Note: the PDK is modified. The flow below ran on IHP SG13G2 with a modified .lib file, in which the cells' delays, pin capacitances and power were randomly rescaled. The results are therefore not those of the original IHP SG13G2. The other PDK files (.lef, .gds, wire RC) are unchanged.

--- config.mk ---
export PLATFORM = ihp-sg13g2
export DESIGN_NAME = uart_loader
export DESIGN_NICKNAME = d
export VERILOG_FILES = /design/src/rtl/uart_loader_pkg.sv /design/src/rtl/uart_tx_shift.sv /design/src/rtl/uart_loader.sv
export SDC_FILE = /design/constraint.sdc
export NUM_CORES = 1
export LEC_CHECK = 0
export ABC_CLOCK_PERIOD_IN_PS = 1500
export BUFFER_PORTS_ARGS = -buffer_cell sg13g2_buf_2
export CAP_MARGIN = 20
export CELL_PAD_IN_SITES_DETAIL_PLACEMENT = 1
export CELL_PAD_IN_SITES_GLOBAL_PLACEMENT = 1
export CORE_ASPECT_RATIO = 0.8
export CORE_MARGIN = 20
export CORE_UTILIZATION = 32
export CTS_BUF_LIST = sg13g2_buf_16
export DETAILED_ROUTE_END_ITERATION = 8
export LIB_FILES = /design/modified/sg13g2_stdcell_typ_1p20V_25C.lib
export PLACE_DENSITY_LB_ADDON = 0.1
export SKIP_CTS_REPAIR_TIMING = 1
export SYNTH_ARGS = -nofsm -noshare
export SYNTH_HDL_FRONTEND = slang
export SYNTH_SLANG_ARGS = --single-unit
--- constraint.sdc ---
create_clock -name clk -period 1.5 [get_ports clk]
set_input_delay 0.225 -clock clk [delete_from_list [all_inputs] [get_ports clk]]
set_output_delay 0.225 -clock clk [all_outputs]
set_load 0.005 [all_outputs]
--- src/rtl/uart_loader_pkg.sv ---
// Shared types and constants for the UART RAM loader.
// Frame geometry, FSM states and a word-to-byte helper.
package uart_loader_pkg;

  typedef enum logic [1:0] {
    IDLE,
    RECEIVE,
    SEND,
    POST_SEND
  } state_e;

  localparam int FRAME_BITS     = 10;
  localparam int BYTES_PER_WORD = 4;
  localparam int CNT_W          = 16;

  function automatic logic [7:0] word_byte(
    input logic [31:0] w,
    input logic [1:0]  idx
  );
    logic [7:0] b;
    case (idx)
      2'd0:    b = w[31:24];
      2'd1:    b = w[23:16];
      2'd2:    b = w[15:8];
      default: b = w[7:0];
    endcase
    return b;
  endfunction

endpackage

--- src/rtl/uart_tx_shift.sv ---
// One-byte UART transmitter: start, 8 data bits MSB first, stop.
// done is high during the last clk of the stop bit so a new load can follow gaplessly.
module uart_tx_shift
  import uart_loader_pkg::*;
#(
  parameter int CLKS_PER_BIT = 1
) (
  input  logic       clk,
  input  logic       rst,
  input  logic       load,
  input  logic [7:0] data,
  output logic       txd,
  output logic       done
);

  localparam logic [CNT_W-1:0] BIT_CNT = CNT_W'(CLKS_PER_BIT - 1);
  localparam logic [3:0] NBITS = 4'(FRAME_BITS - 1);

  logic             busy;
  logic [8:0]       sh;
  logic [3:0]       rem;
  logic [CNT_W-1:0] cnt;

  assign done = busy && (cnt == '0) && (rem == 4'd0);

  always_ff @(posedge clk) begin
    if (rst) begin
      txd  <= 1'b1;
      busy <= 1'b0;
      sh   <= '1;
      rem  <= 4'd0;
      cnt  <= '0;
    end else if (load) begin
      txd  <= 1'b0;
      sh   <= {data, 1'b1};
      rem  <= NBITS;
      cnt  <= BIT_CNT;
      busy <= 1'b1;
    end else if (busy) begin
      if (cnt != '0) begin
        cnt <= cnt - 1'b1;
      end else if (rem == 4'd0) begin
        busy <= 1'b0;
        txd  <= 1'b1;
      end else begin
        txd <= sh[8];
        sh  <= {sh[7:0], 1'b1};
        rem <= rem - 4'd1;
        cnt <= BIT_CNT;
      end
    end
  end

endmodule

--- src/rtl/uart_loader.sv ---
// UART loader/dumper between a serial pin pair and RAM port 2.
// Define UART_ECHO_EN to echo datai on datao while receiving.
module uart_loader
  import uart_loader_pkg::*;
#(
  parameter logic [31:0] CTRL_ADDR    = 32'h0007_0000,
  parameter logic [31:0] DATA_BASE    = 32'h0000_0000,
  parameter int          TX_WORDS     = 2,
  parameter int          CLKS_PER_BIT = 1
) (
  input  logic        clk,
  input  logic        nrst,
  input  logic        datai,
  input  logic [31:0] rramdata,
  output logic        datao,
  output logic        wram,
  output logic [31:0] ramaddress,
  output logic [31:0] wramdata
);

  localparam logic [CNT_W-1:0] BIT_CNT =
    CNT_W'(CLKS_PER_BIT - 1);
  // first sample lands mid-way through the first data bit
  localparam logic [CNT_W-1:0] FIRST_CNT =
    CNT_W'(CLKS_PER_BIT + CLKS_PER_BIT / 2 - 1);
  localparam logic [3:0]  LAST_BIT  = 4'(FRAME_BITS - 2);
  localparam logic [1:0]  LAST_BYTE = 2'(BYTES_PER_WORD - 1);
  localparam logic [31:0] LAST_WORD = 32'(TX_WORDS - 1);

  state_e           state;
  logic [CNT_W-1:0] rxcnt;
  logic [3:0]       rxbit;
  logic [7:0]       rxbyte;
  logic [1:0]       rxbytes;
  logic [23:0]      rxword;
  logic [31:0]      wptr;
  logic [31:0]      txword;
  logic [1:0]       bsel;
  logic [31:0]      widx;
  logic             fetch;
  logic             last_word;
  logic             tx_load;
  logic [7:0]       tx_byte;
  logic             tx_txd;
  logic             tx_done;

  assign last_word = (widx == LAST_WORD);

  uart_tx_shift #(
    .CLKS_PER_BIT(CLKS_PER_BIT)
  ) u_tx (
    .clk (clk),
    .rst (nrst),
    .load(tx_load),
    .data(tx_byte),
    .txd (tx_txd),
    .done(tx_done)
  );

  // next word is prefetched so it is on rramdata when its first byte is due
  always_comb begin
    tx_load = 1'b0;
    tx_byte = word_byte(rramdata, 2'd0);
    if (state == SEND) begin
      if (fetch) begin
        tx_load = 1'b1;
      end else if (tx_done) begin
        if (bsel != 2'd0) begin
          tx_load = 1'b1;
          tx_byte = word_byte(txword, bsel);
        end else if (!last_word) begin
          tx_load = 1'b1;
        end
      end
    end
  end

  always_ff @(posedge clk) begin
    if (nrst) begin
      state      <= IDLE;
      datao      <= 1'b1;
      wram       <= 1'b0;
      ramaddress <= CTRL_ADDR;
      wramdata   <= '0;
      rxcnt      <= '0;
      rxbit      <= 4'd0;
      rxbyte     <= '0;
      rxbytes    <= 2'd0;
      rxword     <= '0;
      wptr       <= DATA_BASE;
      txword     <= '0;
      bsel       <= 2'd0;
      widx       <= '0;
      fetch      <= 1'b0;
    end else begin
      wram <= 1'b0;
      unique case (state)
        IDLE: begin
          ramaddress <= CTRL_ADDR;
          datao      <= 1'b1;
          if (!datai) begin
            state <= RECEIVE;
            rxcnt <= FIRST_CNT;
            rxbit <= 4'd0;
`ifdef UART_ECHO_EN
            datao <= datai;
`endif
          end else if (!wram && rramdata == 32'd1) begin
            state      <= SEND;
            ramaddress <= DATA_BASE;
            widx       <= '0;
            fetch      <= 1'b1;
          end
        end
        RECEIVE: begin
          ramaddress <= CTRL_ADDR;
`ifdef UART_ECHO_EN
          datao <= datai;
`else
          datao <= 1'b1;
`endif
          if (rxcnt != '0) begin
            rxcnt <= rxcnt - 1'b1;
          end else begin
            rxcnt <= BIT_CNT;
            if (rxbit != LAST_BIT) begin
              rxbyte <= {rxbyte[6:0], datai};
              rxbit  <= rxbit + 4'd1;
            end else begin
              state <= IDLE;
              if (datai) begin
                rxword  <= {rxword[15:0], rxbyte};
                rxbytes <= rxbytes + 2'd1;
                if (rxbytes == LAST_BYTE) begin
                  wram       <= 1'b1;
                  ramaddress <= wptr;
                  wramdata   <= {rxword, rxbyte};
                  wptr       <= wptr + 32'd1;
                end
              end
            end
          end
        end
        SEND: begin
          datao <= tx_txd;
          if (fetch) begin
            fetch      <= 1'b0;
            txword     <= rramdata;
            bsel       <= 2'd1;
            ramaddress <= DATA_BASE + 32'd1;
          end else if (tx_done) begin
            if (bsel != 2'd0) begin
              bsel <= bsel + 2'd1;
            end else if (last_word) begin
              state      <= POST_SEND;
              wram       <= 1'b1;
              ramaddress <= CTRL_ADDR;
              wramdata   <= '0;
            end else begin
              txword     <= rramdata;
              bsel       <= 2'd1;
              widx       <= widx + 32'd1;
              ramaddress <= DATA_BASE + widx + 32'd2;
            end
          end
        end
        POST_SEND: begin
          datao      <= 1'b1;
          ramaddress <= CTRL_ADDR;
          state      <= IDLE;
        end
        default: state <= IDLE;
      endcase
    end
  end

endmodule

--- ihp-sg13g2_excerpts/config.mk ---
# Some lines of ihp-sg13g2/config.mk
# A value set with ?= is a default, which the design's own settings replace.
export DONT_USE_CELLS += \
sg13g2_lgcp_1 \
sg13g2_sighold \
sg13g2_slgcp_1 \
sg13g2_dfrbp_2
export IO_PLACER_V ?= Metal2
export IO_PLACER_H ?= Metal3
export CORE_MARGIN ?= 17.5
export PLACE_DENSITY ?= 0.65
export MIN_ROUTING_LAYER    ?= Metal2
export MAX_ROUTING_LAYER    ?= Metal5
--- ihp-sg13g2_excerpts/tech.lef ---
# Some lines of ihp-sg13g2/lef/sg13g2_tech.lef
LAYER Metal2
  TYPE ROUTING ;
  DIRECTION VERTICAL ;
  PITCH 0.48 ;
  WIDTH 0.20 ;
END Metal2
LAYER Metal3
  TYPE ROUTING ;
  DIRECTION HORIZONTAL ;
  PITCH 0.42 ;
  WIDTH 0.20 ;
END Metal3
LAYER Metal4
  TYPE ROUTING ;
  DIRECTION VERTICAL ;
  PITCH 0.48 ;
  WIDTH 0.20 ;
END Metal4
LAYER Metal5
  TYPE ROUTING ;
  DIRECTION HORIZONTAL ;
  PITCH 0.42 ;
  WIDTH 0.20 ;
END Metal5
# Some lines of ihp-sg13g2/lef/sg13g2_stdcell.lef
SITE CoreSite
  CLASS CORE ;
  SIZE 0.48 BY 3.78 ;
END CoreSite
--- ihp-sg13g2_excerpts/setRC.tcl ---
# Some lines of ihp-sg13g2/setRC.tcl
# kohm/um and pF/um, for estimates until the routed wires are extracted.
set_layer_rc -layer Metal2 -resistance 2.53519E-03 -capacitance 1.69121E-04
set_layer_rc -layer Metal3 -resistance 1.54329E-03 -capacitance 1.82832E-04
set_layer_rc -layer Metal4 -resistance 6.31424E-04 -capacitance 1.66454E-04
set_layer_rc -layer Metal5 -resistance 6.84051E-04 -capacitance 8.57431E-05
set_wire_rc -signal -resistance 2.07259E-03 -capacitance 1.73072E-04
set_wire_rc -clock -resistance 2.48603E-03 -capacitance 1.44812E-04
--- ihp-sg13g2_excerpts/modified/cells.lib ---
/* Modified .lib (not the original IHP SG13G2 values) */
/* An excerpt, not the whole library; the values are the modified ones that the flow read. It holds,
   for a selection of cell families, the type with the most total area after synthesis. It also
   covers part of the worst setup path after layout. Some of that path's arcs have their delay
   table, with only the index points near the path's slews and loads. Further tables are examples,
   with their first few index points only. Other cells, attributes and tables are omitted. */
/* /design/modified/sg13g2_stdcell_typ_1p20V_25C.lib (modified) */
library (sg13g2_stdcell_typ_1p20V_25C) {
  delay_model : table_lookup;
  capacitive_load_unit (1,pf);
  leakage_power_unit : "1pW";
  time_unit : "1ns";
  voltage_unit : "1V";
  nom_voltage : 1.2;
  power_lut_template (POWER_7x7ds1) {
    variable_1 : input_transition_time;
    variable_2 : total_output_net_capacitance;
  }
  lu_table_template (TIMING_DELAY_7x7ds1) {
    variable_1 : input_net_transition;
    variable_2 : total_output_net_capacitance;
  }
  power_lut_template (passive_POWER_7x1ds1) {
    variable_1 : input_transition_time;
  }
  cell (sg13g2_a21oi_1) {
    area : 9.072;
    cell_leakage_power : 219.796;
    pin (Y) {
      direction : "output";
      function : "!((A1*A2)+B1)";
      max_capacitance : 0.3;
      timing () {
        related_pin : "A1";
        timing_sense : negative_unate;
        timing_type : combinational;
        cell_rise (TIMING_DELAY_7x7ds1) {
          index_1 ("0.0186, 0.0966, 0.174");
          index_2 ("0.001, 0.0234");
          values ( \
            "0.03659, 0.139388", \
            "0.0566653, 0.164706", \
            "0.0676545, 0.185993" \
          );
        }
      }
      internal_power () {
        related_pin : "B1";
        rise_power (POWER_7x7ds1) {
          index_1 ("0.0186, 0.0966");
          index_2 ("0.001, 0.0234, 0.039");
          values ( \
            "0.00191816, 0.00230087, 0.00226557", \
            "0.00186732, 0.00208801, 0.00212909" \
          );
        }
      }
    }
    pin (A1) {
      direction : "input";
      capacitance : 0.0044606;
      rise_capacitance : 0.00441916;
      fall_capacitance : 0.00450204;
    }
    pin (A2) {
      direction : "input";
      capacitance : 0.00451325;
      rise_capacitance : 0.00458181;
      fall_capacitance : 0.00444468;
    }
    pin (B1) {
      direction : "input";
      capacitance : 0.00425987;
      rise_capacitance : 0.00436422;
      fall_capacitance : 0.00415553;
    }
  }
  cell (sg13g2_and3_1) {
    area : 12.7008;
    cell_leakage_power : 189.194;
    pin (X) {
      direction : "output";
      function : "(A*B*C)";
      max_capacitance : 0.3;
      timing () {
        related_pin : "A";
        timing_sense : positive_unate;
        timing_type : combinational;
        cell_rise (TIMING_DELAY_7x7ds1) {
          index_1 ("0.0186, 0.0966, 0.174");
          index_2 ("0.001, 0.0234, 0.039");
          values ( \
            "0.0683243, 0.125786, 0.159198", \
            "0.092492, 0.150342, 0.183972", \
            "0.110085, 0.169102, 0.202749" \
          );
        }
      }
    }
    pin (A) {
      direction : "input";
      capacitance : 0.00337251;
      rise_capacitance : 0.00336304;
      fall_capacitance : 0.00338196;
    }
    pin (B) {
      direction : "input";
      capacitance : 0.00334417;
      rise_capacitance : 0.00340018;
      fall_capacitance : 0.00328815;
    }
    pin (C) {
      direction : "input";
      capacitance : 0.0033549;
      rise_capacitance : 0.00342689;
      fall_capacitance : 0.00328291;
    }
  }
  cell (sg13g2_buf_1) {
    area : 7.2576;
    cell_leakage_power : 215.118;
    pin (X) {
      direction : "output";
      function : "A";
      max_capacitance : 0.3;
    }
    pin (A) {
      direction : "input";
      capacitance : 0.0027387;
      rise_capacitance : 0.0027742;
      fall_capacitance : 0.0027032;
    }
  }
  cell (sg13g2_buf_2) {
    area : 9.072;
    pin (X) {
      direction : "output";
      function : "A";
      max_capacitance : 0.6;
      timing () {
        related_pin : "A";
        timing_sense : positive_unate;
        timing_type : combinational;
        cell_rise (TIMING_DELAY_7x7ds1) {
          index_1 ("0.0186, 0.0966");
          index_2 ("0.001, 0.0468");
          values ( \
            "0.0515828, 0.116106", \
            "0.0860277, 0.151545" \
          );
        }
        cell_fall (TIMING_DELAY_7x7ds1) {
          index_1 ("0.0186, 0.0966");
          index_2 ("0.001, 0.0468");
          values ( \
            "0.0561639, 0.112763", \
            "0.0895424, 0.147337" \
          );
        }
      }
    }
    pin (A) {
      direction : "input";
      capacitance : 0.0031693;
      rise_capacitance : 0.00322223;
      fall_capacitance : 0.00311638;
    }
  }
  cell (sg13g2_buf_8) {
    area : 23.5872;
    pin (X) {
      direction : "output";
      function : "A";
      max_capacitance : 2.4;
      timing () {
        related_pin : "A";
        timing_sense : positive_unate;
        timing_type : combinational;
        cell_fall (TIMING_DELAY_7x7ds1) {
          index_1 ("0.0186, 0.0966");
          index_2 ("0.001, 0.1872, 0.312");
          values ( \
            "0.0579975, 0.118297, 0.151158", \
            "0.0921822, 0.153595, 0.186511" \
          );
        }
      }
    }
    pin (A) {
      direction : "input";
      capacitance : 0.0103646;
      rise_capacitance : 0.0105377;
      fall_capacitance : 0.0101915;
    }
  }
  cell (sg13g2_dfrbpq_1) {
    area : 48.9888;
    cell_leakage_power : 765.774;
    pin (Q) {
      direction : "output";
      function : "IQ";
      max_capacitance : 0.3;
    }
    pin (CLK) {
      direction : "input";
      capacitance : 0.00335131;
      rise_capacitance : 0.00359291;
      fall_capacitance : 0.00306944;
      internal_power () {
        rise_power (passive_POWER_7x1ds1) {
          index_1 ("0.0186, 0.0966");
          values ( \
            "0.00684902, 0.00660951" \
          );
        }
      }
    }
    pin (D) {
      direction : "input";
      capacitance : 0.00171774;
      rise_capacitance : 0.00170553;
      fall_capacitance : 0.00172996;
    }
    pin (RESET_B) {
      direction : "input";
      capacitance : 0.00615486;
      rise_capacitance : 0.00616687;
      fall_capacitance : 0.00614484;
    }
    ff (IQ,IQN) {
      clear : "RESET_B'";
      clocked_on : "CLK";
      next_state : "D";
    }
  }
  cell (sg13g2_dfrbpq_2) {
    area : 50.8032;
    pin (Q) {
      direction : "output";
      function : "IQ";
      max_capacitance : 0.6;
      timing () {
        related_pin : "CLK";
        timing_sense : non_unate;
        timing_type : rising_edge;
        cell_fall (TIMING_DELAY_7x7ds1) {
          index_1 ("0.0186, 0.0966, 0.174");
          index_2 ("0.001, 0.0468");
          values ( \
            "0.216835, 0.29792", \
            "0.265685, 0.346676", \
            "0.298594, 0.379579" \
          );
        }
      }
    }
    pin (CLK) {
      direction : "input";
      capacitance : 0.00336266;
      rise_capacitance : 0.00360467;
      fall_capacitance : 0.00308031;
    }
    pin (D) {
      direction : "input";
      capacitance : 0.00172217;
      rise_capacitance : 0.00171013;
      fall_capacitance : 0.00173422;
    }
    pin (RESET_B) {
      direction : "input";
      capacitance : 0.00620817;
      rise_capacitance : 0.00622071;
      fall_capacitance : 0.00619773;
    }
    ff (IQ,IQN) {
      clear : "RESET_B'";
      clocked_on : "CLK";
      next_state : "D";
    }
  }
  cell (sg13g2_inv_1) {
    area : 5.4432;
    cell_leakage_power : 86.3144;
    pin (Y) {
      direction : "output";
      function : "!(A)";
      max_capacitance : 0.3;
      timing () {
        related_pin : "A";
        timing_sense : negative_unate;
        timing_type : combinational;
        cell_rise (TIMING_DELAY_7x7ds1) {
          index_1 ("0.0186, 0.0966");
          index_2 ("0.001, 0.0234");
          values ( \
            "0.0146009, 0.0602768", \
            "0.0282817, 0.0904391" \
          );
        }
      }
    }
    pin (A) {
      direction : "input";
      capacitance : 0.00410045;
      rise_capacitance : 0.00417446;
      fall_capacitance : 0.00402647;
    }
  }
  cell (sg13g2_mux2_1) {
    area : 18.144;
    cell_leakage_power : 285.753;
    pin (X) {
      direction : "output";
      function : "(!S*A0)+(S*A1)";
      max_capacitance : 0.3;
      timing () {
        related_pin : "A0";
        timing_sense : positive_unate;
        timing_type : combinational;
        cell_rise (TIMING_DELAY_7x7ds1) {
          index_1 ("0.0186, 0.0966, 0.174");
          index_2 ("0.001, 0.0234");
          values ( \
            "0.0917597, 0.173782", \
            "0.133007, 0.215416", \
            "0.161076, 0.244522" \
          );
        }
      }
    }
    pin (A0) {
      direction : "input";
      capacitance : 0.00314202;
      rise_capacitance : 0.00319;
      fall_capacitance : 0.00309403;
    }
    pin (A1) {
      direction : "input";
      capacitance : 0.00325961;
      rise_capacitance : 0.0033074;
      fall_capacitance : 0.00321182;
    }
    pin (S) {
      direction : "input";
      capacitance : 0.00570685;
      rise_capacitance : 0.00575915;
      fall_capacitance : 0.00565455;
    }
  }
  cell (sg13g2_nand2_1) {
    area : 7.2576;
    cell_leakage_power : 99.9321;
    pin (Y) {
      direction : "output";
      function : "!(A*B)";
      max_capacitance : 0.3;
      internal_power () {
        related_pin : "B";
        rise_power (POWER_7x7ds1) {
          index_1 ("0.0186, 0.0966, 0.174");
          index_2 ("0.001, 0.0234");
          values ( \
            "0.00174552, 0.00187754", \
            "0.00160901, 0.00175573", \
            "0.00171311, 0.00170054" \
          );
        }
      }
    }
    pin (A) {
      direction : "input";
      capacitance : 0.00337654;
      rise_capacitance : 0.00342534;
      fall_capacitance : 0.00332774;
    }
    pin (B) {
      direction : "input";
      capacitance : 0.0034844;
      rise_capacitance : 0.00362236;
      fall_capacitance : 0.00334643;
    }
  }
  cell (sg13g2_nand2_2) {
    area : 10.8864;
    pin (Y) {
      direction : "output";
      function : "!(A*B)";
      max_capacitance : 0.6;
      timing () {
        related_pin : "B";
        timing_sense : negative_unate;
        timing_type : combinational;
        cell_fall (TIMING_DELAY_7x7ds1) {
          index_1 ("0.0186, 0.0966, 0.174");
          index_2 ("0.001, 0.0468, 0.078");
          values ( \
            "0.029515, 0.117203, 0.175716", \
            "0.0504728, 0.149735, 0.208878", \
            "0.0622391, 0.177499, 0.239321" \
          );
        }
      }
    }
    pin (A) {
      direction : "input";
      capacitance : 0.0065422;
      rise_capacitance : 0.00665054;
      fall_capacitance : 0.00643387;
    }
    pin (B) {
      direction : "input";
      capacitance : 0.00668436;
      rise_capacitance : 0.0069642;
      fall_capacitance : 0.00640452;
    }
  }
  cell (sg13g2_nor2_1) {
    area : 7.2576;
    cell_leakage_power : 131.848;
    pin (Y) {
      direction : "output";
      function : "!(A+B)";
      max_capacitance : 0.3;
    }
    pin (A) {
      direction : "input";
      capacitance : 0.00310149;
      rise_capacitance : 0.00307242;
      fall_capacitance : 0.00313056;
    }
    pin (B) {
      direction : "input";
      capacitance : 0.00297744;
      rise_capacitance : 0.00305263;
      fall_capacitance : 0.00290225;
    }
  }
  cell (sg13g2_nor3_2) {
    area : 16.3296;
    pin (Y) {
      direction : "output";
      function : "!(A+B+C)";
      max_capacitance : 0.6;
      timing () {
        related_pin : "A";
        timing_sense : negative_unate;
        timing_type : combinational;
        cell_rise (TIMING_DELAY_7x7ds1) {
          index_1 ("0.0186, 0.0966");
          index_2 ("0.001, 0.0468, 0.078");
          values ( \
            "0.0656312, 0.258042, 0.387119", \
            "0.089197, 0.283759, 0.413303" \
          );
        }
      }
    }
    pin (A) {
      direction : "input";
      capacitance : 0.00587488;
      rise_capacitance : 0.00580779;
      fall_capacitance : 0.00594198;
    }
    pin (B) {
      direction : "input";
      capacitance : 0.00586684;
      rise_capacitance : 0.00586515;
      fall_capacitance : 0.00586851;
    }
    pin (C) {
      direction : "input";
      capacitance : 0.00568329;
      rise_capacitance : 0.00585801;
      fall_capacitance : 0.00550855;
    }
  }
  cell (sg13g2_o21ai_1) {
    area : 9.072;
    cell_leakage_power : 150.702;
    pin (Y) {
      direction : "output";
      function : "!((A1+A2)*B1)";
      max_capacitance : 0.3;
      timing () {
        related_pin : "A1";
        timing_sense : negative_unate;
        timing_type : combinational;
        cell_rise (TIMING_DELAY_7x7ds1) {
          index_1 ("0.0186, 0.0966");
          index_2 ("0.001, 0.0234");
          values ( \
            "0.0461206, 0.154303", \
            "0.0657903, 0.176662" \
          );
        }
      }
    }
    pin (A1) {
      direction : "input";
      capacitance : 0.00337155;
      rise_capacitance : 0.00346418;
      fall_capacitance : 0.00327892;
    }
    pin (A2) {
      direction : "input";
      capacitance : 0.0033406;
      rise_capacitance : 0.00352754;
      fall_capacitance : 0.00315366;
    }
    pin (B1) {
      direction : "input";
      capacitance : 0.00320963;
      rise_capacitance : 0.00329962;
      fall_capacitance : 0.00311964;
    }
  }
  cell (sg13g2_or4_1) {
    area : 14.5152;
    cell_leakage_power : 235.807;
    pin (X) {
      direction : "output";
      function : "(A+B+C+D)";
      max_capacitance : 0.3;
      timing () {
        related_pin : "A";
        timing_sense : positive_unate;
        timing_type : combinational;
        cell_fall (TIMING_DELAY_7x7ds1) {
          index_1 ("0.0186, 0.0966");
          index_2 ("0.001, 0.0234");
          values ( \
            "0.225453, 0.330683", \
            "0.257137, 0.362342" \
          );
        }
      }
    }
    pin (A) {
      direction : "input";
      capacitance : 0.00300191;
      rise_capacitance : 0.00301718;
      fall_capacitance : 0.00298663;
    }
    pin (B) {
      direction : "input";
      capacitance : 0.00289669;
      rise_capacitance : 0.00293741;
      fall_capacitance : 0.00285599;
    }
    pin (C) {
      direction : "input";
      capacitance : 0.00285869;
      rise_capacitance : 0.00291783;
      fall_capacitance : 0.00279957;
    }
    pin (D) {
      direction : "input";
      capacitance : 0.00276346;
      rise_capacitance : 0.00288442;
      fall_capacitance : 0.00264249;
    }
  }
  cell (sg13g2_tiehi) {
    area : 7.2576;
    cell_leakage_power : 91.1638;
    pin (L_HI) {
      direction : "output";
      function : "1";
    }
  }
  cell (sg13g2_xnor2_1) {
    area : 14.5152;
    cell_leakage_power : 449.912;
    pin (Y) {
      direction : "output";
      function : "!(A^B)";
      max_capacitance : 0.3;
      timing () {
        related_pin : "A";
        timing_sense : non_unate;
        timing_type : combinational;
        cell_rise (TIMING_DELAY_7x7ds1) {
          index_1 ("0.0186, 0.0966");
          index_2 ("0.001, 0.0234");
          values ( \
            "0.069083, 0.236747", \
            "0.104061, 0.2776" \
          );
        }
      }
    }
    pin (A) {
      direction : "input";
      capacitance : 0.00674615;
      rise_capacitance : 0.00678598;
      fall_capacitance : 0.00670632;
    }
    pin (B) {
      direction : "input";
      capacitance : 0.00610597;
      rise_capacitance : 0.00613153;
      fall_capacitance : 0.00608041;
    }
  }
}
(results with the modified .lib)
# Cells and area after synthesis, for the excerpt's cell types
[synth_cell_usage] cell="dfrbpq_1" count=243 total_area_um2=11904.3
[synth_cell_usage] cell="nand2_1" count=211 total_area_um2=1531.4
[synth_cell_usage] cell="a21oi_1" count=158 total_area_um2=1433.4
[synth_cell_usage] cell="nor2_1" count=123 total_area_um2=892.7
[synth_cell_usage] cell="o21ai_1" count=80 total_area_um2=725.8
[synth_cell_usage] cell="xnor2_1" count=44 total_area_um2=638.7
[synth_cell_usage] cell="buf_1" count=79 total_area_um2=573.4
[synth_cell_usage] cell="mux2_1" count=24 total_area_um2=435.5
[synth_cell_usage] cell="buf_2" count=41 total_area_um2=372.0
[synth_cell_usage] cell="or4_1" count=22 total_area_um2=319.3
[synth_cell_usage] cell="nor3_2" count=10 total_area_um2=163.3
[synth_cell_usage] cell="inv_1" count=29 total_area_um2=157.9
[synth_cell_usage] cell="and3_1" count=11 total_area_um2=139.7
[synth_cell_usage] cell="buf_8" count=5 total_area_um2=117.9
[synth_cell_usage] cell="tiehi" count=1 total_area_um2=7.3
[synth_cell_usage] cell="types not in the excerpt (20)" count=405 total_area_um2=4444.1
[synth_cell_usage] cell="all cells" count=1486 total_area_um2=23856.3

# Cell delays on the worst setup path of the routed design
# Extracted parasitics: loads include the wires, and delays are computed at the effective capacitance, not at the whole load.
[layout_path_start] path_type="register to register" launch_clock_arrival_ns=0.2500
[layout_arcs] cell="dfrbpq_2" pins="CLK->Q" edge_in_out="rise->fall" input_wire_delay_ns=0.0000 input_slew_ns=0.0224 load_pF=0.0090 arc_delay_ns=0.2334 t_out_ns=0.4834
[layout_arcs] cell="or4_1" pins="A->X" edge_in_out="fall->fall" input_wire_delay_ns=0.0001 input_slew_ns=0.0361 load_pF=0.0043 arc_delay_ns=0.2479 t_out_ns=0.7314
[layout_arcs] cell="or4_1" pins="B->X" edge_in_out="fall->fall" input_wire_delay_ns=0.0000 input_slew_ns=0.0546 load_pF=0.0110 arc_delay_ns=0.2810 t_out_ns=1.0124
[layout_arcs] cell="buf_8" pins="A->X" edge_in_out="fall->fall" input_wire_delay_ns=0.0001 input_slew_ns=0.0800 load_pF=0.0310 arc_delay_ns=0.0946 t_out_ns=1.1071
[layout_arcs] cell="or4_1" pins="B->X" edge_in_out="fall->fall" input_wire_delay_ns=0.0007 input_slew_ns=0.0261 load_pF=0.0095 arc_delay_ns=0.2623 t_out_ns=1.3701
[layout_arcs] cell="buf_2" pins="A->X" edge_in_out="fall->fall" input_wire_delay_ns=0.0001 input_slew_ns=0.0755 load_pF=0.0121 arc_delay_ns=0.0944 t_out_ns=1.4645
[layout_arcs] cell="nor3_2" pins="A->Y" edge_in_out="fall->rise" input_wire_delay_ns=0.0002 input_slew_ns=0.0297 load_pF=0.0147 arc_delay_ns=0.1267 t_out_ns=1.5914
[layout_arcs] cell="buf_8" pins="A->X" edge_in_out="rise->rise" input_wire_delay_ns=0.0002 input_slew_ns=0.1265 load_pF=0.0618 arc_delay_ns=0.1165 t_out_ns=1.7082
[layout_arcs] cell="buf_2" pins="A->X" edge_in_out="rise->rise" input_wire_delay_ns=0.0017 input_slew_ns=0.0427 load_pF=0.0081 arc_delay_ns=0.0723 t_out_ns=1.7822
[layout_arcs] cell="nand2_2" pins="B->Y" edge_in_out="rise->fall" input_wire_delay_ns=0.0001 input_slew_ns=0.0266 load_pF=0.0110 arc_delay_ns=0.0510 t_out_ns=1.8332
[layout_arcs] cell="nand2_1" pins="B->Y" edge_in_out="fall->rise" input_wire_delay_ns=0.0002 input_slew_ns=0.0560 load_pF=0.0033 arc_delay_ns=0.0408 t_out_ns=1.8742
[layout_capture] arrival_ns=1.8742 required_time_ns=1.5993 setup_slack_ns=-0.2750

(results with the modified .lib)
==> reports/qor.yml <==
route:
  metal3_length_um: 30300
  vias_per_cell: 5.50
  metal4_length_um: 474
  metal2_length_um: 31800
  firstDrtPassIters: 4
  wl_per_cell_um: 28.0
  ant_nets: 0
  finalWirelength_um: 62600
  vias: 12300
  dr.first_iter.drc_count: 348
  drc_errors: 0
logic_synthesis:
  netlist_instances: 1486
  yosysUniqueCellTypes: 35
  synthFlopType: "dfrbpq_1"
  synth_warnings: 1
  yosysSeqAreaShare: 0.499
  ys_ff_latch: 243
  syn_avg_cell_area_um2: 16.1
  synth_area_um2: 23900
placement:
  place_hpwl_um: 48800
  portBuffers: 100
  pre_cts_slack_ns: -0.323
  gp_congestion: 0.473
  dpl_cell_area_um2: 29400
setup_path:
  cp_common_cell: "or4_1"
  start_kind: "flop"
  startpoint: "rxcnt[4]"
  worstPathArrival_ns: 1.87
  critPathBufInv: 4
  crit_fanout: 8
  crit_type: "reg2reg"
  cp.required_ns: 1.60
  slowest_delay_ns: 0.28
  cp-end-kind: "flop"
  worstPathCellList: "or4_1, or4_1, buf_8, or4_1, buf_2, nor3_2, buf_8, buf_2, nand2_2, nand2_1"
  r2r-start: "rxcnt[4]"
  crit_family: "simple AND/OR/NAND/NOR gates"
  crit_path_top_delay_cell: "or4_1"
sta:
  period_share: 1.18
  fmax_mhz: 563
  fin_ws_ns: -0.275
  hold_viol: 0
  slew_viol_final: 0
  tightest_slew_ns: 0.305
  finClkSkew_ns: 0.00918
  rsz0062_at_grt: "yes"
  finalCriticalPeriod_ns: 1.77
  slew_headroom: 0.878
  setup_tns_ns: -30.88
  drv_fanout: 0
  setup_violations: 226
layout:
  layout_common_cells: "303 x buf_1, 243 x tiehi, 228 x dfrbpq_1"
  area_growth_pct: 40.7
  fin_nets: 2270
  design_area_um2: 33600
  diodes: 0
  drive_above_1_share: 0.238
  layout_commonest_cell: "buf_1"
  fin_util: 0.462
flow_run:
  maxCapViolCount: 0
cts:
  cts_tree: "done"
  cts_buffers: 40
  clock_path_buffers: 3
  clock_latency_ns: 0.26
  htree_num_levels: 3
  cts-root-buf: "buf_16"
  clkSinkCount: 243
  clk_pin_slew_worst_paths_ns: 0.02
grt:
  grt_pass1_vias: 13400
  grt_usage: 0.0806
  grt_max_degree: 9
  grt_overflow: 0
  grt_pass1_wl_um: 93200
  grt_antenna_before_repair: 0
power:
  power_switching_uw: 2910
  sequentialPowerShare: 0.460
  ir_worst_vdd_mv: 18.6
  p_leak_uw: 3.91
  swShare: 0.244
  p_comb_frac: 0.064
  cellPowerDensity_nw_per_um2: 355
  pwr-share-clk: 0.475
  p_int_uw: 9000
min_path:
  min_path_type: "in2reg"
  holdCritStartpoint: "rramdata[7]"
floorplanning:
  die-area_um2: 98100
  die_w_um: 345
  die_h_um: 284
  core_area_um2: 72600
  rows: 63
  start_util: 0.329
  num_io_pins: 101
  well_tap_count: 0
outcome:
  violations: "negative setup slack"
  status: "finished, violations left"
[state kept, by name, indices dropped and copies added, names as in the netlist, 8 cells and up]
signal      count
txword         24
ramaddress     32
wramdata       32
u_tx.sh         8
widx           32
rxbyte          8
rxword         24
rxcnt          16
u_tx.cnt       16
wptr           32
[metal layers]
metal / global-route usage / up-vias / part of all wire
Metal2: 0.178 / 5575 / 0.51
Metal5: 0 / - / 0
Metal4: 0 / 0 / 0.0076
Metal3: 0.147 / 77 / 0.48
Metal1: - / 6630 / -
[cells by family (layout without fill, tap and decap cells)]
kind of cell | Yosys count | after routing | share of synthesized area
XOR/XNOR | 69 | 69 | 0.0420
other | 1 | 243 | 0.000304
AND/OR/NAND/NOR | 695 | 695 | 0.266
flip-flops | 243 | 243 | 0.499
AO/OA/AOI/OAI | 285 | 285 | 0.114
multiplexers | 24 | 24 | 0.0183
buffers and inverters | 169 | 676 | 0.0603
[cells in the mapped netlist (24+ instances only)]
cell | count | area [um2]
a22oi_1 | 32 | 347
inv_1 | 29 | 158
nand4_1 | 53 | 577
nor2_1 | 123 | 893
nand2_1 | 211 | 1530
nand3_1 | 85 | 771
dfrbpq_1 | 243 | 11900
nor3_1 | 39 | 354
a21oi_1 | 158 | 1430
buf_2 | 41 | 372
mux2_1 | 24 | 435
o21ai_1 | 80 | 726
xnor2_1 | 44 | 639
nor4_1 | 33 | 359
buf_1 | 79 | 573
xor2_1 | 25 | 363
[worst reg2reg max path: stages (launching register included)]
cell and delay [ns]:
dfrbpq_2 0.23, or4_1 0.25, or4_1 0.28, buf_8 0.09, or4_1 0.26, buf_2 0.09
nor3_2 0.13, buf_8 0.12, buf_2 0.07, nand2_2 0.05, nand2_1 0.04
[power groups by stage]
stage               combinational [uW]  clock [uW]  sequential, uW
finish                             766        5660            5490
CTS                                677        5750            5480
global route                       850        6000            5490
floorplan                          409           0            5530
global placement                   662           0            5530
detailed placement                 673           0            5530
[final cells by class]
cell class                 instances  area (um2)
inverter                          29         158
clock buffer                      41        1860
timing repair buffer             605        6590
clock inverter                     1        10.9
fill                            5002       39000
multi-input combinational       1073       11200
sequential                       243       11900
tie                              243        1760
[path summary, 6_finish.rpt]
kind,slack (ns),cells after the start,endpoint
min reg2reg,0.35,2,txword[21]
min,0.15,3,txword[7]
max reg2reg,-0.27,10,wramdata[14]
max,-0.27,10,wramdata[14]
[metrics by stage]
| stage | cells | power (uW) | hold WS (ns) |
|---|---|---|---|
| detailed placement | 2137 | 6200 | 0.348 |
| global placement | 2137 | 6190 | 0.343 |
| finish | 2235 | 11900 | 0.148 |
| CTS | 2179 | 11900 | 0.0816 |
| floorplan | 1728 | 5940 | 0.316 |
| global route | 2235 | 12300 | 0.104 |
No activity file was read; power rests on OpenSTA's default activity.
